This run uses the IHP SG13G2 PDK with a modified .lib file. The gates' delay, capacitance and power values were changed, so the results differ from those of the original IHP SG13G2. The other PDK files (.lef, .gds, wire RC) are unchanged.

<file path="src/rtl/evm_pkg.sv">
`default_nettype none
// ============================================================================
// Module      : evm_pkg
// Description : Shared types and constants for the ballot unit: FSM state
//               encoding, candidate count/width, vote counter width and
//               small one-hot helper functions.
// Revision    : 1.0 - initial release
// ============================================================================
package evm_pkg;

    localparam int NUM_CAND   = 4;
    localparam int CAND_W     = 2;
    localparam int VOTE_CNT_W = 16;

    typedef enum logic [2:0] {
        IDLE     = 3'd0,
        ARMED    = 3'd1,
        DEBOUNCE = 3'd2,
        COMMIT   = 3'd3,
        RELEASE  = 3'd4,
        CLOSED   = 3'd5
    } state_t;

    // True when exactly one candidate button is pressed
    function automatic logic is_onehot(input logic [NUM_CAND-1:0] v);
        int n;
        n = 0;
        for (int k = 0; k < NUM_CAND; k++) begin
            if (v[k]) n = n + 1;
        end
        return (n == 1);
    endfunction

    // Index of the (single) set bit; only meaningful when is_onehot() holds
    function automatic logic [CAND_W-1:0] onehot_idx(input logic [NUM_CAND-1:0] v);
        logic [CAND_W-1:0] idx;
        idx = '0;
        for (int k = 0; k < NUM_CAND; k++) begin
            if (v[k]) idx = CAND_W'(k);
        end
        return idx;
    endfunction

    // Button mask that corresponds to a latched candidate index
    function automatic logic [NUM_CAND-1:0] sel_mask(input logic [CAND_W-1:0] idx);
        return NUM_CAND'(1) << idx;
    endfunction

endpackage
`default_nettype wire

</file>
<file path="src/rtl/btn_sync.sv">
`default_nettype none
// ============================================================================
// Module      : btn_sync
// Description : Two-flop synchroniser for a bus of independent asynchronous
//               level inputs (each bit synchronised on its own).
// Revision    : 1.0 - initial release
// ============================================================================
module btn_sync #(
    parameter int WIDTH = 4
) (
    input  logic             clk,
    input  logic             reset_n,
    input  logic [WIDTH-1:0] d,
    output logic [WIDTH-1:0] q
);

    logic [WIDTH-1:0] r_meta;
    logic [WIDTH-1:0] r_sync;

    // Metastability stage followed by the stable output stage
    always_ff @(posedge clk or negedge reset_n) begin
        if (!reset_n) begin
            r_meta <= '0;
            r_sync <= '0;
        end else begin
            r_meta <= d;
            r_sync <= r_meta;
        end
    end

    assign q = r_sync;

endmodule
`default_nettype wire

</file>
<file path="src/rtl/ballot_unit.sv">
`default_nettype none
// ============================================================================
// Module      : ballot_unit
// Description : Voting-machine ballot unit. Opens a ballot on an officer
//               pulse, debounces a single candidate button press, hands the
//               vote to the counter with a valid/ready handshake, and blocks
//               repeat votes until the button is released.
//               Optional feature macro: BALLOT_TIMEOUT_EN (open ballots expire
//               after TIMEOUT_CYCLES and pulse timeout).
// Revision    : 1.0 - initial release
// ============================================================================
module ballot_unit
    import evm_pkg::*;
#(
    parameter int DEBOUNCE_CYCLES = 16,
    parameter int TIMEOUT_CYCLES  = 1000
) (
    input  logic                  clk,
    input  logic                  reset_n,
    input  logic                  ballot_issue,
    input  logic [NUM_CAND-1:0]   btn,
    input  logic                  poll_close,
    input  logic                  vote_ready,
    output logic                  vote_valid,
    output logic [CAND_W-1:0]     vote_sel,
    output logic                  ballot_lamp,
    output logic                  timeout,
    output logic [VOTE_CNT_W-1:0] total_votes
);

    localparam int DB_W = (DEBOUNCE_CYCLES > 1) ? $clog2(DEBOUNCE_CYCLES) : 1;

    state_t                r_state;
    logic [CAND_W-1:0]     r_sel;
    logic [DB_W-1:0]       r_db_cnt;
    logic                  r_valid;
    logic                  r_lamp;
    logic                  r_timeout;
    logic                  r_close_pend;
    logic [VOTE_CNT_W-1:0] r_total;
    logic [NUM_CAND-1:0]   w_sb;
    logic                  w_expire;
    logic                  w_sb_match;

    btn_sync #(
        .WIDTH (NUM_CAND)
    ) u_btn_sync (
        .clk     (clk),
        .reset_n (reset_n),
        .d       (btn),
        .q       (w_sb)
    );

    assign w_sb_match = (w_sb == sel_mask(r_sel));

`ifdef BALLOT_TIMEOUT_EN
    localparam int TO_W = (TIMEOUT_CYCLES > 1) ? $clog2(TIMEOUT_CYCLES) : 1;

    logic [TO_W-1:0] r_to_cnt;

    // Ballot-open timer: zero outside an open ballot, so it restarts on ARMED entry
    always_ff @(posedge clk or negedge reset_n) begin
        if (!reset_n) begin
            r_to_cnt <= '0;
        end else if (r_state == ARMED || r_state == DEBOUNCE) begin
            r_to_cnt <= r_to_cnt + TO_W'(1);
        end else begin
            r_to_cnt <= '0;
        end
    end

    assign w_expire = (r_state == ARMED || r_state == DEBOUNCE) &&
                      (r_to_cnt == TO_W'(TIMEOUT_CYCLES - 1));
`else
    logic w_unused_timeout_cfg;

    // Ballots never expire in this build
    assign w_expire             = 1'b0;
    assign w_unused_timeout_cfg = (TIMEOUT_CYCLES > 0);
`endif

    // Ballot FSM with registered handshake, lamp and timeout outputs
    always_ff @(posedge clk or negedge reset_n) begin
        if (!reset_n) begin
            r_state      <= IDLE;
            r_sel        <= '0;
            r_db_cnt     <= '0;
            r_valid      <= 1'b0;
            r_lamp       <= 1'b0;
            r_timeout    <= 1'b0;
            r_close_pend <= 1'b0;
            r_total      <= '0;
        end else begin
            r_timeout <= 1'b0;
            case (r_state)
                IDLE: begin
                    if (poll_close) begin
                        r_state <= CLOSED;
                        r_lamp  <= 1'b0;
                    end else if (ballot_issue) begin
                        r_state <= ARMED;
                        r_lamp  <= 1'b1;
                    end
                end
                ARMED: begin
                    if (poll_close) begin
                        r_state <= CLOSED;
                        r_lamp  <= 1'b0;
                    end else if (w_expire) begin
                        r_state   <= IDLE;
                        r_lamp    <= 1'b0;
                        r_timeout <= 1'b1;
                    end else if (is_onehot(w_sb)) begin
                        r_sel    <= onehot_idx(w_sb);
                        r_db_cnt <= '0;
                        r_state  <= DEBOUNCE;
                    end
                end
                DEBOUNCE: begin
                    if (poll_close) begin
                        r_state <= CLOSED;
                        r_lamp  <= 1'b0;
                    end else if (w_expire) begin
                        r_state   <= IDLE;
                        r_lamp    <= 1'b0;
                        r_timeout <= 1'b1;
                    end else if (w_sb_match) begin
                        if (r_db_cnt == DB_W'(DEBOUNCE_CYCLES - 1)) begin
                            r_state  <= COMMIT;
                            r_valid  <= 1'b1;
                            r_lamp   <= 1'b0;
                            r_db_cnt <= '0;
                        end else begin
                            r_db_cnt <= r_db_cnt + DB_W'(1);
                        end
                    end else begin
                        // Bounce or a different button: start over
                        r_state  <= ARMED;
                        r_db_cnt <= '0;
                    end
                end
                COMMIT: begin
                    // A close request during the handshake is remembered and
                    // honoured once the vote has been accepted
                    if (poll_close) r_close_pend <= 1'b1;
                    if (vote_ready) begin
                        r_valid      <= 1'b0;
                        r_close_pend <= 1'b0;
                        if (r_total != {VOTE_CNT_W{1'b1}}) begin
                            r_total <= r_total + VOTE_CNT_W'(1);
                        end
                        r_state <= (poll_close || r_close_pend) ? CLOSED : RELEASE;
                    end
                end
                RELEASE: begin
                    if (poll_close) begin
                        r_state <= CLOSED;
                    end else if (w_sb == '0) begin
                        r_state <= IDLE;
                    end
                end
                CLOSED: begin
                    r_state <= CLOSED;
                    r_valid <= 1'b0;
                    r_lamp  <= 1'b0;
                end
                default: begin
                    r_state <= IDLE;
                    r_valid <= 1'b0;
                    r_lamp  <= 1'b0;
                end
            endcase
        end
    end

    assign vote_valid  = r_valid;
    assign vote_sel    = r_sel;
    assign ballot_lamp = r_lamp;
    assign timeout     = r_timeout;
    assign total_votes = r_total;

endmodule
`default_nettype wire

</file>
<file path="config.mk">
export PLATFORM = ihp-sg13g2
export DESIGN_NAME = ballot_unit
export DESIGN_NICKNAME = d
export VERILOG_FILES = /design/src/rtl/evm_pkg.sv /design/src/rtl/btn_sync.sv /design/src/rtl/ballot_unit.sv
export SDC_FILE = /design/constraint.sdc
export NUM_CORES = 1
export LEC_CHECK = 0
export BUFFER_PORTS_ARGS = -buffer_cell sg13g2_buf_2
export CAP_MARGIN = 30
export CORE_AREA = 20 20 140 113
export CTS_CLUSTER_SIZE = 4
export DETAILED_ROUTE_END_ITERATION = 7
export DIE_AREA = 0 0 160 133
export LIB_FILES = /design/modified/sg13g2_stdcell_typ_1p20V_25C.lib
export MAX_ROUTING_LAYER = Metal4
export PLACE_DENSITY = 0.6
export SYNTH_ARGS = -nofsm -noshare
export SYNTH_HDL_FRONTEND = slang
export SYNTH_SLANG_ARGS = --single-unit
</file>
<file path="constraint.sdc">
create_clock -name clk -period 2.1 [get_ports clk]
set_clock_uncertainty 0.15 [all_clocks]
set_input_delay 0.21 -clock clk [delete_from_list [all_inputs] [get_ports clk]]
set_output_delay 0.21 -clock clk [all_outputs]
set_load 0.01 [all_outputs]
</file>
<file path="ihp-sg13g2_excerpts/config.mk">
# From ihp-sg13g2/config.mk (excerpt)
# The design's config.mk overrides what is set with ?=.
export DONT_USE_CELLS += \
sg13g2_lgcp_1 \
sg13g2_sighold \
sg13g2_slgcp_1 \
sg13g2_dfrbp_2
export IO_PLACER_V ?= Metal2
export IO_PLACER_H ?= Metal3
export MIN_ROUTING_LAYER    ?= Metal2
export MAX_ROUTING_LAYER    ?= Metal5
</file>
<file path="ihp-sg13g2_excerpts/tech.lef">
# From ihp-sg13g2/lef/sg13g2_tech.lef (excerpt)
LAYER Metal1
  TYPE ROUTING ;
  DIRECTION HORIZONTAL ;
  PITCH 0.42 ;
  WIDTH 0.16 ;
END Metal1
LAYER Metal2
  TYPE ROUTING ;
  DIRECTION VERTICAL ;
  PITCH 0.48 ;
  WIDTH 0.20 ;
END Metal2
LAYER Metal3
  TYPE ROUTING ;
  DIRECTION HORIZONTAL ;
  PITCH 0.42 ;
  WIDTH 0.20 ;
END Metal3
LAYER Metal4
  TYPE ROUTING ;
  DIRECTION VERTICAL ;
  PITCH 0.48 ;
  WIDTH 0.20 ;
END Metal4
LAYER Metal5
  TYPE ROUTING ;
  DIRECTION HORIZONTAL ;
  PITCH 0.42 ;
  WIDTH 0.20 ;
END Metal5
# From ihp-sg13g2/lef/sg13g2_stdcell.lef (excerpt)
SITE CoreSite
  CLASS CORE ;
  SIZE 0.48 BY 3.78 ;
END CoreSite
</file>
<file path="ihp-sg13g2_excerpts/setRC.tcl">
# From ihp-sg13g2/setRC.tcl (excerpt)
# Resistance in kohm and capacitance in pF, per um of wire. Final timing uses extracted values instead.
set_layer_rc -layer Metal2 -resistance 2.53519E-03 -capacitance 1.69121E-04
set_layer_rc -layer Metal3 -resistance 1.54329E-03 -capacitance 1.82832E-04
set_layer_rc -layer Metal4 -resistance 6.31424E-04 -capacitance 1.66454E-04
set_layer_rc -layer Metal5 -resistance 6.84051E-04 -capacitance 8.57431E-05
set_wire_rc -signal -resistance 2.07259E-03 -capacitance 1.73072E-04
set_wire_rc -clock -resistance 2.48603E-03 -capacitance 1.44812E-04
</file>
<file path="ihp-sg13g2_excerpts/modified/cells.lib">
/* Modified .lib (not the original IHP SG13G2 values) */
/* Excerpt of the modified library that the flow read. It holds, for a selection of cell families,
   the type with the most total area after synthesis of the first run. Some cells of the worst setup
   path after layout of the first run are included. Delay tables are given for some arcs of that
   path, cut to the rows and columns near its slews and loads. Where several tables fit an arc's
   edges, the slowest sets its delay; tables that set no delay on this path are left out. Further
   tables are examples, with their first few index points only. Everything else is left out. */
/* /design/modified/sg13g2_stdcell_typ_1p20V_25C.lib (modified) */
library (sg13g2_stdcell_typ_1p20V_25C) {
  delay_model : table_lookup;
  capacitive_load_unit (1,pf);
  leakage_power_unit : "1pW";
  time_unit : "1ns";
  voltage_unit : "1V";
  input_threshold_pct_fall : 50;
  input_threshold_pct_rise : 50;
  nom_voltage : 1.2;
  output_threshold_pct_fall : 50;
  output_threshold_pct_rise : 50;
  slew_lower_threshold_pct_fall : 20;
  slew_lower_threshold_pct_rise : 20;
  slew_upper_threshold_pct_fall : 80;
  slew_upper_threshold_pct_rise : 80;
  power_lut_template (POWER_7x7ds1) {
    variable_1 : input_transition_time;
    variable_2 : total_output_net_capacitance;
  }
  lu_table_template (TIMING_DELAY_7x7ds1) {
    variable_1 : input_net_transition;
    variable_2 : total_output_net_capacitance;
  }
  power_lut_template (passive_POWER_7x1ds1) {
    variable_1 : input_transition_time;
  }
  cell (sg13g2_a21oi_1) {
    area : 9.072;
    cell_leakage_power : 56.0937;
    pin (Y) {
      direction : "output";
      function : "!((A1*A2)+B1)";
      timing () {
        related_pin : "A1";
        timing_sense : negative_unate;
        timing_type : combinational;
        cell_rise (TIMING_DELAY_7x7ds1) {
          index_1 ("0.0186, 0.0966, 0.174");
          index_2 ("0.001, 0.0234, 0.039");
          values ( \
            "0.0408119, 0.155472, 0.2338", \
            "0.0632036, 0.183711, 0.262409", \
            "0.0754608, 0.207453, 0.287152" \
          );
        }
      }
    }
    pin (A1) {
      direction : "input";
      capacitance : 0.00277281;
      rise_capacitance : 0.00274705;
      fall_capacitance : 0.00279857;
    }
    pin (A2) {
      direction : "input";
      capacitance : 0.00280553;
      rise_capacitance : 0.00284815;
      fall_capacitance : 0.00276291;
    }
    pin (B1) {
      direction : "input";
      capacitance : 0.00264803;
      rise_capacitance : 0.0027129;
      fall_capacitance : 0.00258317;
    }
  }
  cell (sg13g2_and2_1) {
    area : 9.072;
    cell_leakage_power : 111.464;
    pin (X) {
      direction : "output";
      function : "(A*B)";
    }
    pin (A) {
      direction : "input";
      capacitance : 0.00292394;
      rise_capacitance : 0.00292603;
      fall_capacitance : 0.00292185;
    }
    pin (B) {
      direction : "input";
      capacitance : 0.00291654;
      rise_capacitance : 0.00297792;
      fall_capacitance : 0.00285515;
    }
  }
  cell (sg13g2_and4_1) {
    area : 14.5152;
    pin (X) {
      direction : "output";
      function : "(A*B*C*D)";
      timing () {
        related_pin : "C";
        timing_sense : positive_unate;
        timing_type : combinational;
        cell_rise (TIMING_DELAY_7x7ds1) {
          index_1 ("0.0186, 0.0966");
          index_2 ("0.001, 0.0234");
          values ( \
            "0.135677, 0.218892", \
            "0.163985, 0.247489" \
          );
        }
      }
    }
    pin (A) {
      direction : "input";
      capacitance : 0.00272524;
      rise_capacitance : 0.00270986;
      fall_capacitance : 0.00274061;
    }
    pin (B) {
      direction : "input";
      capacitance : 0.00287016;
      rise_capacitance : 0.0029098;
      fall_capacitance : 0.00283051;
    }
    pin (C) {
      direction : "input";
      capacitance : 0.00286487;
      rise_capacitance : 0.00291522;
      fall_capacitance : 0.00281452;
    }
    pin (D) {
      direction : "input";
      capacitance : 0.00287402;
      rise_capacitance : 0.00293523;
      fall_capacitance : 0.00281281;
    }
  }
  cell (sg13g2_buf_1) {
    area : 7.2576;
    cell_leakage_power : 51.849;
    pin (X) {
      direction : "output";
      function : "A";
      timing () {
        related_pin : "A";
        timing_sense : positive_unate;
        timing_type : combinational;
        cell_rise (TIMING_DELAY_7x7ds1) {
          index_1 ("0.0186, 0.0966, 0.174");
          index_2 ("0.001, 0.0234, 0.039");
          values ( \
            "0.0268385, 0.0622701, 0.0858011", \
            "0.0448061, 0.0805831, 0.104152", \
            "0.0560455, 0.0922207, 0.115745" \
          );
        }
      }
    }
    pin (A) {
      direction : "input";
      capacitance : 0.00239919;
      rise_capacitance : 0.00243029;
      fall_capacitance : 0.00236809;
    }
  }
  cell (sg13g2_dfrbpq_1) {
    area : 48.9888;
    cell_leakage_power : 398.202;
    pin (Q) {
      direction : "output";
      function : "IQ";
      timing () {
        related_pin : "CLK";
        timing_sense : non_unate;
        timing_type : rising_edge;
        cell_rise (TIMING_DELAY_7x7ds1) {
          index_1 ("0.0186, 0.0966");
          index_2 ("0.001, 0.0234");
          values ( \
            "0.12036, 0.170598", \
            "0.14929, 0.199971" \
          );
        }
      }
    }
    pin (CLK) {
      direction : "input";
      capacitance : 0.00357289;
      rise_capacitance : 0.00383046;
      fall_capacitance : 0.00327238;
      internal_power () {
        rise_power (passive_POWER_7x1ds1) {
          index_1 ("0.0186, 0.0966, 0.174");
          values ( \
            "0.0079537, 0.00767556, 0.00769457" \
          );
        }
      }
    }
    pin (D) {
      direction : "input";
      capacitance : 0.00183131;
      rise_capacitance : 0.00181829;
      fall_capacitance : 0.00184434;
    }
    pin (RESET_B) {
      direction : "input";
      capacitance : 0.00656179;
      rise_capacitance : 0.0065746;
      fall_capacitance : 0.00655111;
    }
    ff (IQ,IQN) {
      clear : "RESET_B'";
      clocked_on : "CLK";
      next_state : "D";
    }
  }
  cell (sg13g2_inv_1) {
    area : 5.4432;
    cell_leakage_power : 51.6626;
    pin (Y) {
      direction : "output";
      function : "!(A)";
      timing () {
        related_pin : "A";
        timing_sense : negative_unate;
        timing_type : combinational;
        cell_fall (TIMING_DELAY_7x7ds1) {
          index_1 ("0.0186, 0.0966, 0.174");
          index_2 ("0.001, 0.0234");
          values ( \
            "0.0190884, 0.0692623", \
            "0.0380968, 0.113136", \
            "0.0483905, 0.145819" \
          );
        }
      }
    }
    pin (A) {
      direction : "input";
      capacitance : 0.00263805;
      rise_capacitance : 0.00268566;
      fall_capacitance : 0.00259045;
    }
  }
  cell (sg13g2_mux2_1) {
    area : 18.144;
    cell_leakage_power : 229.095;
    pin (X) {
      direction : "output";
      function : "(!S*A0)+(S*A1)";
      timing () {
        related_pin : "A0";
        timing_sense : positive_unate;
        timing_type : combinational;
        cell_rise (TIMING_DELAY_7x7ds1) {
          index_1 ("0.0186, 0.0966, 0.174");
          index_2 ("0.001, 0.0234, 0.039");
          values ( \
            "0.0552114, 0.104564, 0.135585", \
            "0.0800298, 0.129615, 0.160704", \
            "0.0969185, 0.147128, 0.178316" \
          );
        }
      }
    }
    pin (A0) {
      direction : "input";
      capacitance : 0.00289177;
      rise_capacitance : 0.00293593;
      fall_capacitance : 0.0028476;
    }
    pin (A1) {
      direction : "input";
      capacitance : 0.00299999;
      rise_capacitance : 0.00304398;
      fall_capacitance : 0.00295601;
    }
    pin (S) {
      direction : "input";
      capacitance : 0.00525232;
      rise_capacitance : 0.00530045;
      fall_capacitance : 0.00520419;
    }
  }
  cell (sg13g2_nand2_1) {
    area : 7.2576;
    cell_leakage_power : 57.6844;
    pin (Y) {
      direction : "output";
      function : "!(A*B)";
      timing () {
        related_pin : "A";
        timing_sense : negative_unate;
        timing_type : combinational;
        cell_rise (TIMING_DELAY_7x7ds1) {
          index_1 ("0.0186, 0.0966");
          index_2 ("0.001, 0.0234");
          values ( \
            "0.0129493, 0.0495104", \
            "0.0249122, 0.0738224" \
          );
        }
      }
      internal_power () {
        related_pin : "B";
        rise_power (POWER_7x7ds1) {
          index_1 ("0.0186, 0.0966, 0.174");
          index_2 ("0.001, 0.0234");
          values ( \
            "0.00128516, 0.00138236", \
            "0.00118465, 0.00129268", \
            "0.0012613, 0.00125205" \
          );
        }
      }
    }
    pin (A) {
      direction : "input";
      capacitance : 0.00265506;
      rise_capacitance : 0.00269343;
      fall_capacitance : 0.00261668;
    }
    pin (B) {
      direction : "input";
      capacitance : 0.00273987;
      rise_capacitance : 0.00284835;
      fall_capacitance : 0.00263138;
    }
  }
  cell (sg13g2_nor2_1) {
    area : 7.2576;
    cell_leakage_power : 61.3634;
    pin (Y) {
      direction : "output";
      function : "!(A+B)";
    }
    pin (A) {
      direction : "input";
      capacitance : 0.0031319;
      rise_capacitance : 0.00310255;
      fall_capacitance : 0.00316126;
    }
    pin (B) {
      direction : "input";
      capacitance : 0.00300663;
      rise_capacitance : 0.00308255;
      fall_capacitance : 0.0029307;
    }
  }
  cell (sg13g2_nor3_1) {
    area : 9.072;
    pin (Y) {
      direction : "output";
      function : "!(A+B+C)";
      timing () {
        related_pin : "C";
        timing_sense : negative_unate;
        timing_type : combinational;
        cell_fall (TIMING_DELAY_7x7ds1) {
          index_1 ("0.174, 0.3294");
          index_2 ("0.001, 0.0234");
          values ( \
            "0.0430634, 0.110727", \
            "0.0541428, 0.147528" \
          );
        }
      }
    }
    pin (A) {
      direction : "input";
      capacitance : 0.00310131;
      rise_capacitance : 0.00305923;
      fall_capacitance : 0.00314337;
    }
    pin (B) {
      direction : "input";
      capacitance : 0.00311293;
      rise_capacitance : 0.00310303;
      fall_capacitance : 0.00312284;
    }
    pin (C) {
      direction : "input";
      capacitance : 0.00298572;
      rise_capacitance : 0.00306547;
      fall_capacitance : 0.00290598;
    }
  }
  cell (sg13g2_o21ai_1) {
    area : 9.072;
    cell_leakage_power : 83.5824;
    pin (Y) {
      direction : "output";
      function : "!((A1+A2)*B1)";
      timing () {
        related_pin : "A1";
        timing_sense : negative_unate;
        timing_type : combinational;
        cell_rise (TIMING_DELAY_7x7ds1) {
          index_1 ("0.0186, 0.0966, 0.174");
          index_2 ("0.0234, 0.039");
          values ( \
            "0.199028, 0.294576", \
            "0.227868, 0.323668", \
            "0.252551, 0.348701" \
          );
        }
      }
      internal_power () {
        related_pin : "B1";
        rise_power (POWER_7x7ds1) {
          index_1 ("0.0186, 0.0966, 0.174");
          index_2 ("0.001, 0.0234, 0.039");
          values ( \
            "0.00139817, 0.00182217, 0.00181587", \
            "0.00127155, 0.00162731, 0.00165948", \
            "0.00139397, 0.00150788, 0.00162045" \
          );
        }
      }
    }
    pin (A1) {
      direction : "input";
      capacitance : 0.00428187;
      rise_capacitance : 0.00439951;
      fall_capacitance : 0.00416423;
    }
    pin (A2) {
      direction : "input";
      capacitance : 0.00424256;
      rise_capacitance : 0.00447998;
      fall_capacitance : 0.00400515;
    }
    pin (B1) {
      direction : "input";
      capacitance : 0.00407623;
      rise_capacitance : 0.00419052;
      fall_capacitance : 0.00396194;
    }
  }
  cell (sg13g2_or4_1) {
    area : 14.5152;
    cell_leakage_power : 99.2872;
    pin (X) {
      direction : "output";
      function : "(A+B+C+D)";
      timing () {
        related_pin : "A";
        timing_sense : positive_unate;
        timing_type : combinational;
        cell_rise (TIMING_DELAY_7x7ds1) {
          index_1 ("0.0186, 0.0966");
          index_2 ("0.001, 0.0234");
          values ( \
            "0.06755, 0.137191", \
            "0.11063, 0.180118" \
          );
        }
      }
    }
    pin (A) {
      direction : "input";
      capacitance : 0.00251021;
      rise_capacitance : 0.00252299;
      fall_capacitance : 0.00249744;
    }
    pin (B) {
      direction : "input";
      capacitance : 0.00242224;
      rise_capacitance : 0.00245628;
      fall_capacitance : 0.0023882;
    }
    pin (C) {
      direction : "input";
      capacitance : 0.00239046;
      rise_capacitance : 0.00243991;
      fall_capacitance : 0.00234102;
    }
    pin (D) {
      direction : "input";
      capacitance : 0.00231082;
      rise_capacitance : 0.00241197;
      fall_capacitance : 0.00220967;
    }
  }
  cell (sg13g2_tielo) {
    area : 7.2576;
    cell_leakage_power : 32.3949;
    pin (L_LO) {
      direction : "output";
      function : "0";
    }
  }
  cell (sg13g2_xnor2_1) {
    area : 14.5152;
    cell_leakage_power : 151.918;
    pin (Y) {
      direction : "output";
      function : "!(A^B)";
    }
    pin (A) {
      direction : "input";
      capacitance : 0.00584666;
      rise_capacitance : 0.00588118;
      fall_capacitance : 0.00581214;
    }
    pin (B) {
      direction : "input";
      capacitance : 0.00529184;
      rise_capacitance : 0.00531399;
      fall_capacitance : 0.00526969;
    }
  }
  cell (sg13g2_xor2_1) {
    area : 14.5152;
    pin (X) {
      direction : "output";
      function : "(A^B)";
      timing () {
        related_pin : "B";
        timing_sense : positive_unate;
        timing_type : combinational;
        when : "!A";
        cell_fall (TIMING_DELAY_7x7ds1) {
          index_1 ("0.0186, 0.0966, 0.174");
          index_2 ("0.001, 0.0234");
          values ( \
            "0.0769163, 0.134782", \
            "0.106569, 0.165807", \
            "0.126761, 0.18749" \
          );
        }
      }
    }
    pin (A) {
      direction : "input";
      capacitance : 0.00597508;
      rise_capacitance : 0.0060462;
      fall_capacitance : 0.00590396;
    }
    pin (B) {
      direction : "input";
      capacitance : 0.00534103;
      rise_capacitance : 0.00542544;
      fall_capacitance : 0.00525663;
    }
  }
}
</file>
(results with the modified .lib)
* The excerpt's cells in the synthesized netlist of the first run
Instances and area:
- dfrbpq_1 | number 36, area of all instances 1763.6 µm²
- o21ai_1 | number 13, area of all instances 117.9 µm²
- nand2_1 | number 16, area of all instances 116.1 µm²
- xnor2_1 | number 8, area of all instances 116.1 µm²
- a21oi_1 | number 12, area of all instances 108.9 µm²
- nor2_1 | number 14, area of all instances 101.6 µm²
- xor2_1 | number 7, area of all instances 101.6 µm²
- inv_1 | number 14, area of all instances 76.2 µm²
- and2_1 | number 7, area of all instances 63.5 µm²
- nor3_1 | number 7, area of all instances 63.5 µm²
- and4_1 | number 2, area of all instances 29.0 µm²
- buf_1 | number 4, area of all instances 29.0 µm²
- mux2_1 | number 1, area of all instances 18.1 µm²
- or4_1 | number 1, area of all instances 14.5 µm²
- tielo | number 1, area of all instances 7.3 µm²
- other types (11) | number 41, area of all instances 429.9 µm²
- all cells | number 184, area of all instances 3156.9 µm²

* Worst setup path after layout of the first run, arc by arc
Loads are pin plus wire capacitance. Wire resistance can move a delay away from a plain table lookup.
Start of the path: kind reg2reg, launch clock arrival 0.1130 ns
Arc by arc:
- dfrbpq_1 | pins CLK to Q, transitions rise to rise, input wire delay 0.0000 ns, input transition 0.0234 ns, fanout 4, output load 0.0194 pF, cell delay 0.1633 ns
- and4_1 | pins C to X, transitions rise to rise, input wire delay 0.0002 ns, input transition 0.0665 ns, fanout 3, output load 0.0119 pF, cell delay 0.1934 ns
- and4_1 | pins D to X, transitions rise to rise, input wire delay 0.0001 ns, input transition 0.0710 ns, fanout 2, output load 0.0077 pF, cell delay 0.1833 ns
- inv_1 | pins A to Y, transitions rise to fall, input wire delay 0.0001 ns, input transition 0.0551 ns, fanout 1, output load 0.0044 pF, cell delay 0.0373 ns
- o21ai_1 | pins A1 to Y, transitions fall to rise, input wire delay 0.0000 ns, input transition 0.0250 ns, fanout 7, output load 0.0327 pF, cell delay 0.2579 ns
- nor3_1 | pins C to Y, transitions rise to fall, input wire delay 0.0007 ns, input transition 0.3064 ns, fanout 1, output load 0.0061 pF, cell delay 0.0728 ns
- xor2_1 | pins B to X, transitions fall to fall, input wire delay 0.0000 ns, input transition 0.0539 ns, fanout 1, output load 0.0041 pF, cell delay 0.0984 ns
At the end point: data arrival time 1.1206 ns, required time 1.9660 ns, setup slack 0.8454 ns

(results with the modified .lib)
==> reports/qor.csv, run 1 <==
stage;metric;value;unit
outcome;status;finished, violations left;
outcome;failing checks;negative hold slack;
setup_path;Worst Path Required;1.97;ns
floorplan;Placement Rows;23;
route;DR vias/cell;5.79;
placed_design;DP HPWL;4.10;mm
timing;Peak Freq;797;MHz
setup_path;Critical Path AT;1.12;ns
timing;post-layout min period;1.25;ns
placed_design;# port buffers;28;
yosys;multiplexer area fraction after synthesis;0.575;%
global_routing;largest net degree at the start of global routing;9;
layout;Finished Cell Area;0.00373;sq mm
clock_network;H-tree levels;3;
run;max-cap viol count;0;
setup_path;critical path fanouts, max;7;
setup_path;Worst Setup SP;total_votes[2]$_DFFE_PN0P_;
timing;fin crit share;59.7;%
placed_design;GP Congestion;0.616;
clock_network;maximum root-to-sink buffer count;2;
timing;WHS;-0.00149;ns
setup_path;worst setup path class;flip-flop to flip-flop;
yosys;Mapped Area;0.00316;sq mm
yosys;syn_nets;193;
yosys;Warnings, synthesis;1;
clock_network;CTS resizes;0;
layout;most frequent cells in the layout;dfrbpq_1 (36), buf_2 (28), nand2_1 (16);
setup_path;Worst R2R Path Depth;6;
layout;Multi-input gate area;0.00128;sq mm
route;detailed-route via count;1367;
timing;setup_tns;0;ns
route;drt pass-1 iters;4;
timing;Slew @ Worst Pin;0.306;ns
global_routing;vias in the first global route;1471;
clock_network;CTS tree;built;
power_and_ir_drop;leakage power;245;nW
timing;max-slew violations;0;
yosys;main combinational cell family by area after synthesis;simple AND/OR/NAND/NOR gates;
clock_network;postcts setup bufs;0;
floorplan;die height;133;microns
floorplan;io pins;30;
global_routing;gr usage total;5.06;%
timing;final setup fails;0;
layout;Reg area;0.00176;sq mm
worst_hold_path;hold crit path type;flip-flop to flip-flop;
worst_hold_path;hold path depth;0;
layout;most common cell after layout, fill and taps aside;dfrbpq_1;
timing;max-fanout violation count;0;
setup_path;Critical Path Sink Type;flip-flop;
layout;Layout area overhead;18.3;%
timing;slew margin rel.;87.8;%
clock_network;hold_buf cts;6;
yosys;complex-gate fraction of the synthesized area;10.3;%
layout;# nets final;243;
power_and_ir_drop;Peak VDD IR;4.74;mV
setup_path;r2r endpoint;total_votes[5]$_DFFE_PN0P_;
floorplan;Core ar.;0.0104;sq mm
setup_path;r2r setup slk;0.85;ns
yosys;Post-Syn Instances;184;
clock_network;Clock Latency Late Sink;0.11;ns
route;Initial DRC Count;52;
route;DRC Markers;0;
power_and_ir_drop;Power Density;406;mW/mm^2
setup_path;crit start category;flip-flop;
global_routing;first-pass GRT wire length;8.64;mm
timing;RSZ-0062 raised after global routing;false;
worst_hold_path;hold path endpoint;u_btn_sync.q[1]$_DFF_PN0_;
route;remaining antenna violation count after routing;0;
yosys;Synth Register Bits;36;
worst_hold_path;HP Start;u_btn_sync.r_meta[1]$_DFF_PN0_;
setup_path;Worst R2R Start;total_votes[2]$_DFFE_PN0P_;
timing;Final Hold Fails;2;
floorplan;Starting Density;30.4;%
yosys;Synth cell types;26;
clock_network;clock sink count;36;
global_routing;Congestion Overflow GR;0;
global_routing;antenna violations before repair;0;
floorplan;num tapcells;0;
yosys;sequential-to-total area share from yosys stat;55.9;%
layout;diode count;0;
layout;fill count;688;
clock_network;CTS Buf Count;9;
placed_design;placed cell areas;0.00345;sq mm
yosys;XOR/XNOR Fraction of Synth Area;6.90;%
layout;layout cell share with drive strength beyond 1;17.4;%
route;final WL;5.32;mm
floorplan;total die area;0.0213;sq mm
clock_network;clock-pin slew on the worst setup and hold paths;0.02;ns
yosys;post-synthesis simple-gate area fraction;22.8;%
yosys;Avg Cell Area, Syn;17.2;sq um
floorplan;Die W;160;microns
route;routed wire length per instance;22.5;microns
clock_network;Root Driver;buf_4;
[state kept, by name, indices dropped and copies added (netlist names)]
signal             flops
r_state                3
ballot_lamp            1
vote_valid             1
r_db_cnt               4
u_btn_sync.q           4
r_close_pend           1
vote_sel               2
u_btn_sync.r_meta      4
total_votes           16
[worst max-delay path, cell delays in order (launching register included)]
cell and delay (ns):
dfrbpq_1 0.16, and4_1 0.19, and4_1 0.18, inv_1 0.04, o21ai_1 0.26, nor3_1 0.07
xor2_1 0.10
[cells by family after synthesis]
group | count (synthesis)
AOI/OAI and AO/OA | 33
DFF | 36
other | 1
xor gates and xnor gates | 15
and+or+nand+nor | 80
buffers and inverters | 18
muxes | 1
[Yosys cell counts]
library cell / number / area, sq um
o21ai_1: 13 / 118
a22oi_1: 4 / 43.4
nand2_1: 16 / 116
nand4_1: 3 / 32.7
xnor2_1: 8 / 116
or3_1: 1 / 12.7
or4_1: 1 / 14.5
nor3_1: 7 / 63.5
and3_1: 2 / 25.4
buf_1: 4 / 29.0
a21oi_1: 12 / 109
tielo: 1 / 7.26
mux2_1: 1 / 18.1
nand3b_1: 4 / 50.8
xor2_1: 7 / 102
dfrbpq_1: 36 / 1760
and2_1: 7 / 63.5
nor2b_1: 6 / 54.4
nand3_1: 11 / 99.8
a221oi_1: 2 / 29.0
and4_1: 2 / 29.0
nor4_1: 1 / 10.9
nand2b_1: 5 / 45.4
nor2_1: 14 / 102
a21o_1: 2 / 25.4
inv_1: 14 / 76.2
[power breakdown]
group	switching (mW)	internal (mW)	total [mW]
registers	0.0596	0.756	0.815
clock network	0.187	0.245	0.432
logic	0.148	0.121	0.270
total	0.395	1.12	1.52
[worst max path at each step]
stage | end | slack (ns) | depth (start not counted)
2_1_floorplan | total_votes[2]$_DFFE_PN0P_ | 0.95 | 6
3_3_place_gp | total_votes[3]$_DFFE_PN0P_ | 0.84 | 6
3_5_place_dp | total_votes[4]$_DFFE_PN0P_ | 0.81 | 6
4_1_cts | total_votes[4]$_DFFE_PN0P_ | 0.81 | 6
5_1_grt | total_votes[4]$_DFFE_PN0P_ | 0.71 | 6
6_report | total_votes[5]$_DFFE_PN0P_ | 0.85 | 6
[stage by stage]
step	setup slack (ns)	utilization (%)	hold WS, ns	cells	total power, mW
floorplan	0.946	-	-0.00853	184	0.982
global placement	0.843	33.2	-0.00770	217	1.08
detailed placement	0.813	33.2	-0.00707	217	1.08
CTS	0.808	35.9	0.000385	236	1.54
global route	0.708	35.9	0.00245	236	1.60
finish	0.845	35.9	-0.00149	236	1.52
[final cells by class]
class,count,share of cell area [%]
Clock buffer,13,5.05
Timing Repair Buffer,43,11.2
Tie cell,1,0.194
Inverter,14,2.04
Sequential cell,36,47.2
Multi-Input combinational cell,129,34.3
[per-layer routing]
metal	wire length (microns)	global-route usage, %	up-vias	part of all wire, %
Metal1	-	-	758	-
Metal2	2570	7.78	601	48
Metal4	22	0	0	0.41
Metal5	0	-	-	0
Metal3	2730	6.83	8	51
Power figures use the tool's default switching activity.
==> inputs of run 2 (changes only) <==
Settings changed: ABC_AREA set to 1, CORE_AREA 20 20 140 113 to 20 20 147 119, DIE_AREA 0 0 160 133 to 0 0 167 139, PLACE_DENSITY 0.6 to 0.59.
Clock period 2.1 ns to 1.2 ns, I/O delays scaled along.
(results with the modified .lib)
==> reports/qor.csv, run 2 <==
stage;metric;value;unit;change
timing;Final Hold Fails;0;;-2
global_routing;largest net degree at the start of global routing;9;;unchanged
global_routing;Metal2 Use GR;8.81;%;+1.0 points
setup_path;Critical Path Sink Type;flip-flop;;
power_and_ir_drop;Sw Share;28.9;%;+2.9 points
floorplan;io pins;30;;unchanged
yosys;Synth top area share;49.8;%;-6.1 points
floorplan;Starting Density;29.6;%;-0.79 points
yosys;Mapped Area;0.00354;sq mm;+12%
route;DR vias/cell;5.31;;-8.2%
layout;max reg flops;16;;unchanged
placed_design;# port buffers;28;;unchanged
global_routing;antenna violations before repair;0;;unchanged
route;remaining antenna violation count after routing;0;;unchanged
yosys;Avg Cell Area, Syn;14.6;sq um;-15%
floorplan;Die W;167;microns;+4.4%
power_and_ir_drop;Power Density;716;mW/mm^2;+76%
setup_path;crit start category;flip-flop;;
power_and_ir_drop;sequential share of power;49.9;%;-3.8 points
yosys;sequential-to-total area share from yosys stat;49.8;%;-6.1 points
floorplan;Placement Rows;25;;+8.7%
yosys;Synth top cells by count;nand2_1 (40), dfrbpq_1 (36), inv_1 (36);;
yosys;cell with the most instances after synthesis;nand2_1;;
route;drt pass-1 iters;4;;unchanged
layout;fill count;796;;+16%
setup_path;CP max-delay cell;dfrbpq_1;;
timing;max-slew violations;0;;unchanged
timing;post-layout min period;1.09;ns;-0.167 ns
setup_path;r2r setup slk;0.11;ns;-0.73 ns
clock_network;clock-pin slew on the worst setup and hold paths;0.02;ns;about the same
power_and_ir_drop;Pint;2.14;mW;+91%
clock_network;clock sink count;36;;unchanged
route;final WL;6.23;mm;+17%
clock_network;Root Driver;buf_4;;
power_and_ir_drop;Logic pwr share;24.9;%;+7.1 points
global_routing;vias in the first global route;1774;;+21%
route;DRC Markers;0;;unchanged
power_and_ir_drop;leakage power;287;nW;+17%
route;Initial DRC Count;40;;-23%
timing;slew margin rel.;93.6;%;+5.8 points
clock_network;Clock Latency Late Sink;0.12;ns;about the same
setup_path;worst setup path class;flip-flop to flip-flop;;
floorplan;total die area;0.0232;sq mm;+9.1%
yosys;Main synth FF type;dfrbpq_1;;
route;routed wire length per instance;20.4;microns;-9.4%
setup_path;crit-path cells;nand3_1, nor2b_2, nand4_1, nor2b_2, nand4_1, nor2b_2, nand4_1, buf_1, buf_1, nand3_1, nand2_2;;
setup_path;Slowest Stage Delay on Critical Path;0.14;ns;-0.12 ns
clock_network;maximum root-to-sink buffer count;2;;unchanged
floorplan;die height;139;microns;+4.5%
placed_design;DP HPWL;4.83;mm;+18%
worst_hold_path;HP Start;u_btn_sync.r_meta[1]$_DFF_PN0_;;
yosys;Warnings, synthesis;1;;unchanged
timing;fin crit share;90.7;%;+31 points
global_routing;Congestion Overflow GR;0;;unchanged
layout;Layout area overhead;18.7;%;
layout;layout cell share with drive strength beyond 1;22.0;%;+4.6 points
timing;Peak Freq;919;MHz;+15%
layout;Multi-input gate area;0.00152;sq mm;+19%
global_routing;Metal3 usage;6.54;%;-0.29 points
global_routing;GRT Metal4 Usage;0;%;unchanged
setup_path;Critical Path AT;0.97;ns;-0.15 ns
setup_path;Worst Path Required;1.08;ns;-0.89 ns
layout;most frequent cells in the layout;nand2_1 (40), inv_1 (36), dfrbpq_1 (36);;
layout;diode count;0;;unchanged
global_routing;GRT busiest layer;Metal2;;
yosys;Synth cell types;25;;-3.8%
global_routing;gr usage total;5.25;%;+0.19 points
clock_network;H-tree levels;3;;unchanged
yosys;syn_nets;251;;+30%
worst_hold_path;hold crit path type;flip-flop to flip-flop;;
power_and_ir_drop;Pwr Total;3.01;mW;+98%
clock_network;CTS Buf Count;9;;unchanged
floorplan;num tapcells;0;;unchanged
setup_path;critical path fanouts, max;8;;+1
power_and_ir_drop;Psw;0.871;mW;+120%
layout;# nets final;312;;+28%
timing;RSZ-0062 raised after global routing;false;;
route;wire length on Metal4;58;microns;+160%
floorplan;Core ar.;0.0120;sq mm;+15%
clock_network;CTS tree;built;;
setup_path;Worst R2R Start;total_votes[0]$_DFFE_PN0P_;;
route;DRT Metal2 WL;3.30;mm;+29%
outcome;status;finished, final reports clean;;
yosys;Post-Syn Instances;242;;+32%
global_routing;first-pass GRT wire length;10.1;mm;+17%
placed_design;GP Congestion;0.603;;-2.2%
setup_path;r2r endpoint;total_votes[6]$_DFFE_PN0P_;;
power_and_ir_drop;clock share of power;25.2;%;-3.3 points
timing;Slew @ Worst Pin;0.161;ns;-0.146 ns
worst_hold_path;hold path endpoint;u_btn_sync.q[1]$_DFF_PN0_;;
layout;most common cell after layout, fill and taps aside;nand2_1;;
timing;max-fanout violation count;0;;unchanged
power_and_ir_drop;Peak VDD IR;9.93;mV;+110%
yosys;Synth Register Bits;36;;unchanged
yosys;Area contributors post-synth;dfrbpq_1 (50%), nand2_1 (8.2%), nand2_2 (6.5%), inv_1 (5.5%), nand3_1 (5.4%);;
worst_hold_path;hold path depth;0;;unchanged
timing;final setup fails;0;;unchanged
yosys;dominant cell type by area after synthesis;dfrbpq_1;;
run;max-cap viol count;0;;unchanged
setup_path;Worst R2R Path Depth;11;;+5
route;Routed Metal3 length;2.86;mm;+5.1%
timing;setup_tns;0;ns;unchanged
route;detailed-route via count;1621;;+19%
layout;Reg area;0.00176;sq mm;unchanged
-- run 2: cell type report --
| type | instances | share of cell area (%) |
|---|---|---|
| clock buffer | 13 | 4.49 |
| tie | 1 | 0.173 |
| timing repair buffer | 54 | 12.5 |
| sequential | 36 | 41.9 |
| inverter | 36 | 4.66 |
| multi-input combinational | 165 | 36.2 |
-- run 2: kinds of logic (layout without fill, tap and decap cells) --
family	after synthesis	after routing	share of synthesized area (%)
compound gates	19	19	5.07
xor+xnor	8	8	3.28
buf+inv	40	103	7.01
flops	36	36	49.8
mux	1	1	0.512
other cells	1	1	0.205
simple gates	137	137	34.2
-- run 2: repair_timing --
item,in CTS,in global routing
gates resized for setup,0,0
endpoints found under the hold margin,9,0
setup buffers,0,0
hold buffers,9,0
-- run 2: how the worst max path moves through the flow --
stage / startpoint / end / cells after the start
2_1_floorplan: total_votes[0]$_DFFE_PN0P_ / total_votes[9]$_DFFE_PN0P_ / 11
3_3_place_gp: total_votes[2]$_DFFE_PN0P_ / total_votes[7]$_DFFE_PN0P_ / 11
3_5_place_dp: total_votes[0]$_DFFE_PN0P_ / total_votes[12]$_DFFE_PN0P_ / 11
4_1_cts: total_votes[0]$_DFFE_PN0P_ / total_votes[12]$_DFFE_PN0P_ / 11
5_1_grt: total_votes[0]$_DFFE_PN0P_ / total_votes[7]$_DFFE_PN0P_ / 11
6_report: total_votes[0]$_DFFE_PN0P_ / total_votes[6]$_DFFE_PN0P_ / 11
-- run 2: metal layers --
| layer | up-vias | part of all wire, % |
|---|---|---|
| Metal5 | - | 0 |
| Metal4 | 0 | 0.93 |
| Metal1 | 925 | - |
| Metal2 | 679 | 53 |
| Metal3 | 17 | 46 |
-- run 2: critical path: cells and delay by family, from the launching register on --
kind	cells	cell delay (ns)
buffers and inverters	2	0.16
DFF	1	0.14
and+or+nand+nor	9	0.56
-- run 2: through the flow --
step	hold WS [ns]	worst slack [ns]	cell area, sq um	instances	util, %
floorplan	-0.00853	0.135	3540	242	-
global placement	-0.00690	0.150	3870	283	32.3
detailed placement	-0.00727	0.0978	3870	283	32.3
CTS	0.00192	0.0957	4210	305	35.1
global route	0.0107	0.0129	4210	305	35.1
finish	0.000158	0.112	4210	305	35.1
-- run 2: power groups by stage --
stage	sequential (mW)	clock [mW]	combinational [mW]
after CTS	1.50	0.777	0.757
after global routing	1.53	0.820	0.856
after floorplan	1.53	0	0.452
final	1.50	0.758	0.750
after detailed placement	1.51	0	0.733
after global placement	1.51	0	0.738
==> inputs of run 3 (changes only) <==
Settings changed: CTS_BUF_LIST set to sg13g2_buf_8.
Clock period 1.2 ns to 1.25 ns, I/O delays scaled along.
(results with the modified .lib)
==> reports/qor.csv, run 3 (synthesized netlist as in run 2, its figures left out) <==
stage;metric;value;unit;change
floorplan;total die area;0.0232;sq mm;unchanged
placed_design;placed instance count;281;;-0.71%
route;drt pass-1 iters;4;;unchanged
timing;max-fanout violation count;0;;unchanged
setup_path;r2r endpoint;total_votes[6]$_DFFE_PN0P_;;
floorplan;num tapcells;0;;unchanged
setup_path;crit-path cells;nand3_1, nor2b_2, nand4_1, buf_2, nor2b_2, nand4_1, nor2b_2, nand4_1, buf_1, buf_1, nand3_1, nand2_2;;
setup_path;r2r setup slk;0.11;ns;about the same
setup_path;Critical Path AT;0.99;ns;+0.02 ns
layout;final core utilization;35.4;%;+0.27 points
setup_path;Worst Path Required;1.10;ns;+0.02 ns
layout;Layout Cells excl Fill;304;;-0.33%
clock_network;clock sink count;36;;unchanged
placed_design;# port buffers;28;;unchanged
placed_design;pre-CTS setup slack;0.0778;ns;-0.0200 ns
setup_path;critical path fanouts, max;8;;unchanged
timing;Final Hold Fails;0;;unchanged
route;wire length on Metal4;81;microns;+40%
run;max-cap viol count;0;;unchanged
layout;most frequent cells in the layout;inv_1 (40), nand2_1 (40), dfrbpq_1 (36);;
route;DR vias/cell;5.42;;+2.0%
timing;max-slew violations;0;;unchanged
clock_network;Clock Latency Late Sink;0.09;ns;-0.03 ns
route;Routed Metal3 length;2.80;mm;-2.4%
setup_path;worst setup path class;flip-flop to flip-flop;;
layout;# nets final;311;;-0.32%
floorplan;Core ar.;0.0120;sq mm;unchanged
route;DRC Markers;0;;unchanged
route;routed wire length per instance;20.6;microns;+0.72%
power_and_ir_drop;Peak VDD IR;10.5;mV;+6.0%
layout;diode count;0;;unchanged
layout;Layout area overhead;19.6;%;
global_routing;gr usage total;5.37;%;+0.12 points
timing;post-layout min period;1.14;ns;+0.0483 ns
timing;slew margin rel.;93.4;%;-0.20 points
route;final WL;6.25;mm;+0.39%
global_routing;Congestion Overflow GR;0;;unchanged
worst_hold_path;HP Start;poll_close;;
setup_path;CP max-delay cell;dfrbpq_1;;
setup_path;Slowest Stage Delay on Critical Path;0.16;ns;+0.02 ns
timing;Peak Freq;880;MHz;-4.3%
route;Initial DRC Count;57;;+43%
clock_network;CTS resizes;0;;unchanged
floorplan;Die W;167;microns;unchanged
clock_network;CTS tree;built;;
timing;Slew @ Worst Pin;0.165;ns;+0.00493 ns
clock_network;Root Driver;buf_8;;
timing;final setup fails;0;;unchanged
clock_network;CTS Buf Count;9;;unchanged
setup_path;Worst R2R Path Depth;12;;+1
floorplan;die height;139;microns;unchanged
setup_path;Worst R2R Start;total_votes[2]$_DFFE_PN0P_;;
timing;fin crit share;90.9;%;+0.24 points
global_routing;largest net degree at the start of global routing;9;;unchanged
route;DRT Metal2 WL;3.37;mm;+2.1%
timing;RSZ-0062 raised after global routing;false;;
setup_path;Critical Path Sink Type;flip-flop;;
placed_design;GP Congestion;0.605;;+0.48%
floorplan;Placement Rows;25;;unchanged
worst_hold_path;hold path endpoint;r_close_pend$_DFFE_PN0P_;;
floorplan;Starting Density;29.6;%;unchanged
global_routing;vias in the first global route;1740;;-1.9%
layout;layout cell share with drive strength beyond 1;21.4;%;-0.59 points
placed_design;placed cell areas;0.00386;sq mm;-0.33%
layout;Finished Cell Area;0.00424;sq mm;+0.78%
power_and_ir_drop;Pwr Total;3.10;mW;+2.9%
floorplan;io pins;30;;unchanged
setup_path;crit start category;flip-flop;;
clock_network;clock-pin slew on the worst setup and hold paths;0.01;ns;about the same
timing;WHS;0.0218;ns;+0.0217 ns
timing;setup_tns;0;ns;unchanged
outcome;status;finished, final reports clean;;
timing;setup ws final;0.114;ns;+0.00170 ns
clock_network;H-tree levels;3;;unchanged
layout;max reg flops;16;;unchanged
power_and_ir_drop;leakage power;286;nW;-0.37%
global_routing;antenna violations before repair;0;;unchanged
worst_hold_path;hold crit path type;primary input to flip-flop;;
clock_network;maximum root-to-sink buffer count;2;;unchanged
worst_hold_path;hold path depth;3;;+3
placed_design;DP HPWL;4.83;mm;about the same
power_and_ir_drop;Power Density;731;mW/mm^2;+2.1%
route;detailed-route via count;1648;;+1.7%
global_routing;first-pass GRT wire length;10.2;mm;+0.85%
route;remaining antenna violation count after routing;0;;unchanged
-- run 3: changes by cell type in the layout (fill, tap and decap cells not counted) --
cell / change
buf_4: -13
buf_8: +9
inv_1: +4
buf_2: +2
buf_1: -2
dlygate4sd3_1: -1
-- run 3: per-layer routing --
metal	share of wire, %	track usage [%]	up-vias
Metal4	1.3	0	0
Metal5	0	-	-
Metal1	-	-	926
Metal2	54	9.57	699
Metal3	45	6.26	23
-- run 3: final cells by class --
class                           count  area, sq um
Fill cell                         805         7740
Sequential cell                    36         1760
Multi-Input combinational cell    165         1520
Timing Repair Buffer               53          513
Clock buffer                        9          212
Inverter                           36          196
Clock inverter                      4         21.8
Tie cell                            1         7.26
-- run 3: how the worst max path moves through the flow --
stage	from	end	slack [ns]	cells past startpoint
3_3_place_gp	total_votes[2]$_DFFE_PN0P_	total_votes[10]$_DFFE_PN0P_	0.14	11
3_5_place_dp	total_votes[2]$_DFFE_PN0P_	total_votes[6]$_DFFE_PN0P_	0.08	11
6_report	total_votes[2]$_DFFE_PN0P_	total_votes[6]$_DFFE_PN0P_	0.11	12
5_1_grt	total_votes[2]$_DFFE_PN0P_	total_votes[8]$_DFFE_PN0P_	0.03	12
2_1_floorplan	total_votes[0]$_DFFE_PN0P_	total_votes[9]$_DFFE_PN0P_	0.18	11
4_1_cts	total_votes[2]$_DFFE_PN0P_	total_votes[6]$_DFFE_PN0P_	0.07	11
-- run 3: timing repair --
item                                    4_1_cts  5_1_grt
endpoints found under the hold margin         8        0
hold buffers                                  8        0
endpoints found under the setup margin        0        7
setup buffers                                 0        2
-- run 3: where the power goes --
group | internal (mW) | total (mW) | switching, mW
registers | 1.35 | 1.46 | 0.106
clock network | 0.584 | 0.932 | 0.348
logic | 0.295 | 0.710 | 0.415
total | 2.23 | 3.10 | 0.868
-- run 3: worst max-delay path: cells and delay by family (launching register included) --
| family | cells | cell delay [ns] |
|---|---|---|
| simple gates | 9 | 0.54 |
| buf+inv | 3 | 0.20 |
| flops | 1 | 0.16 |
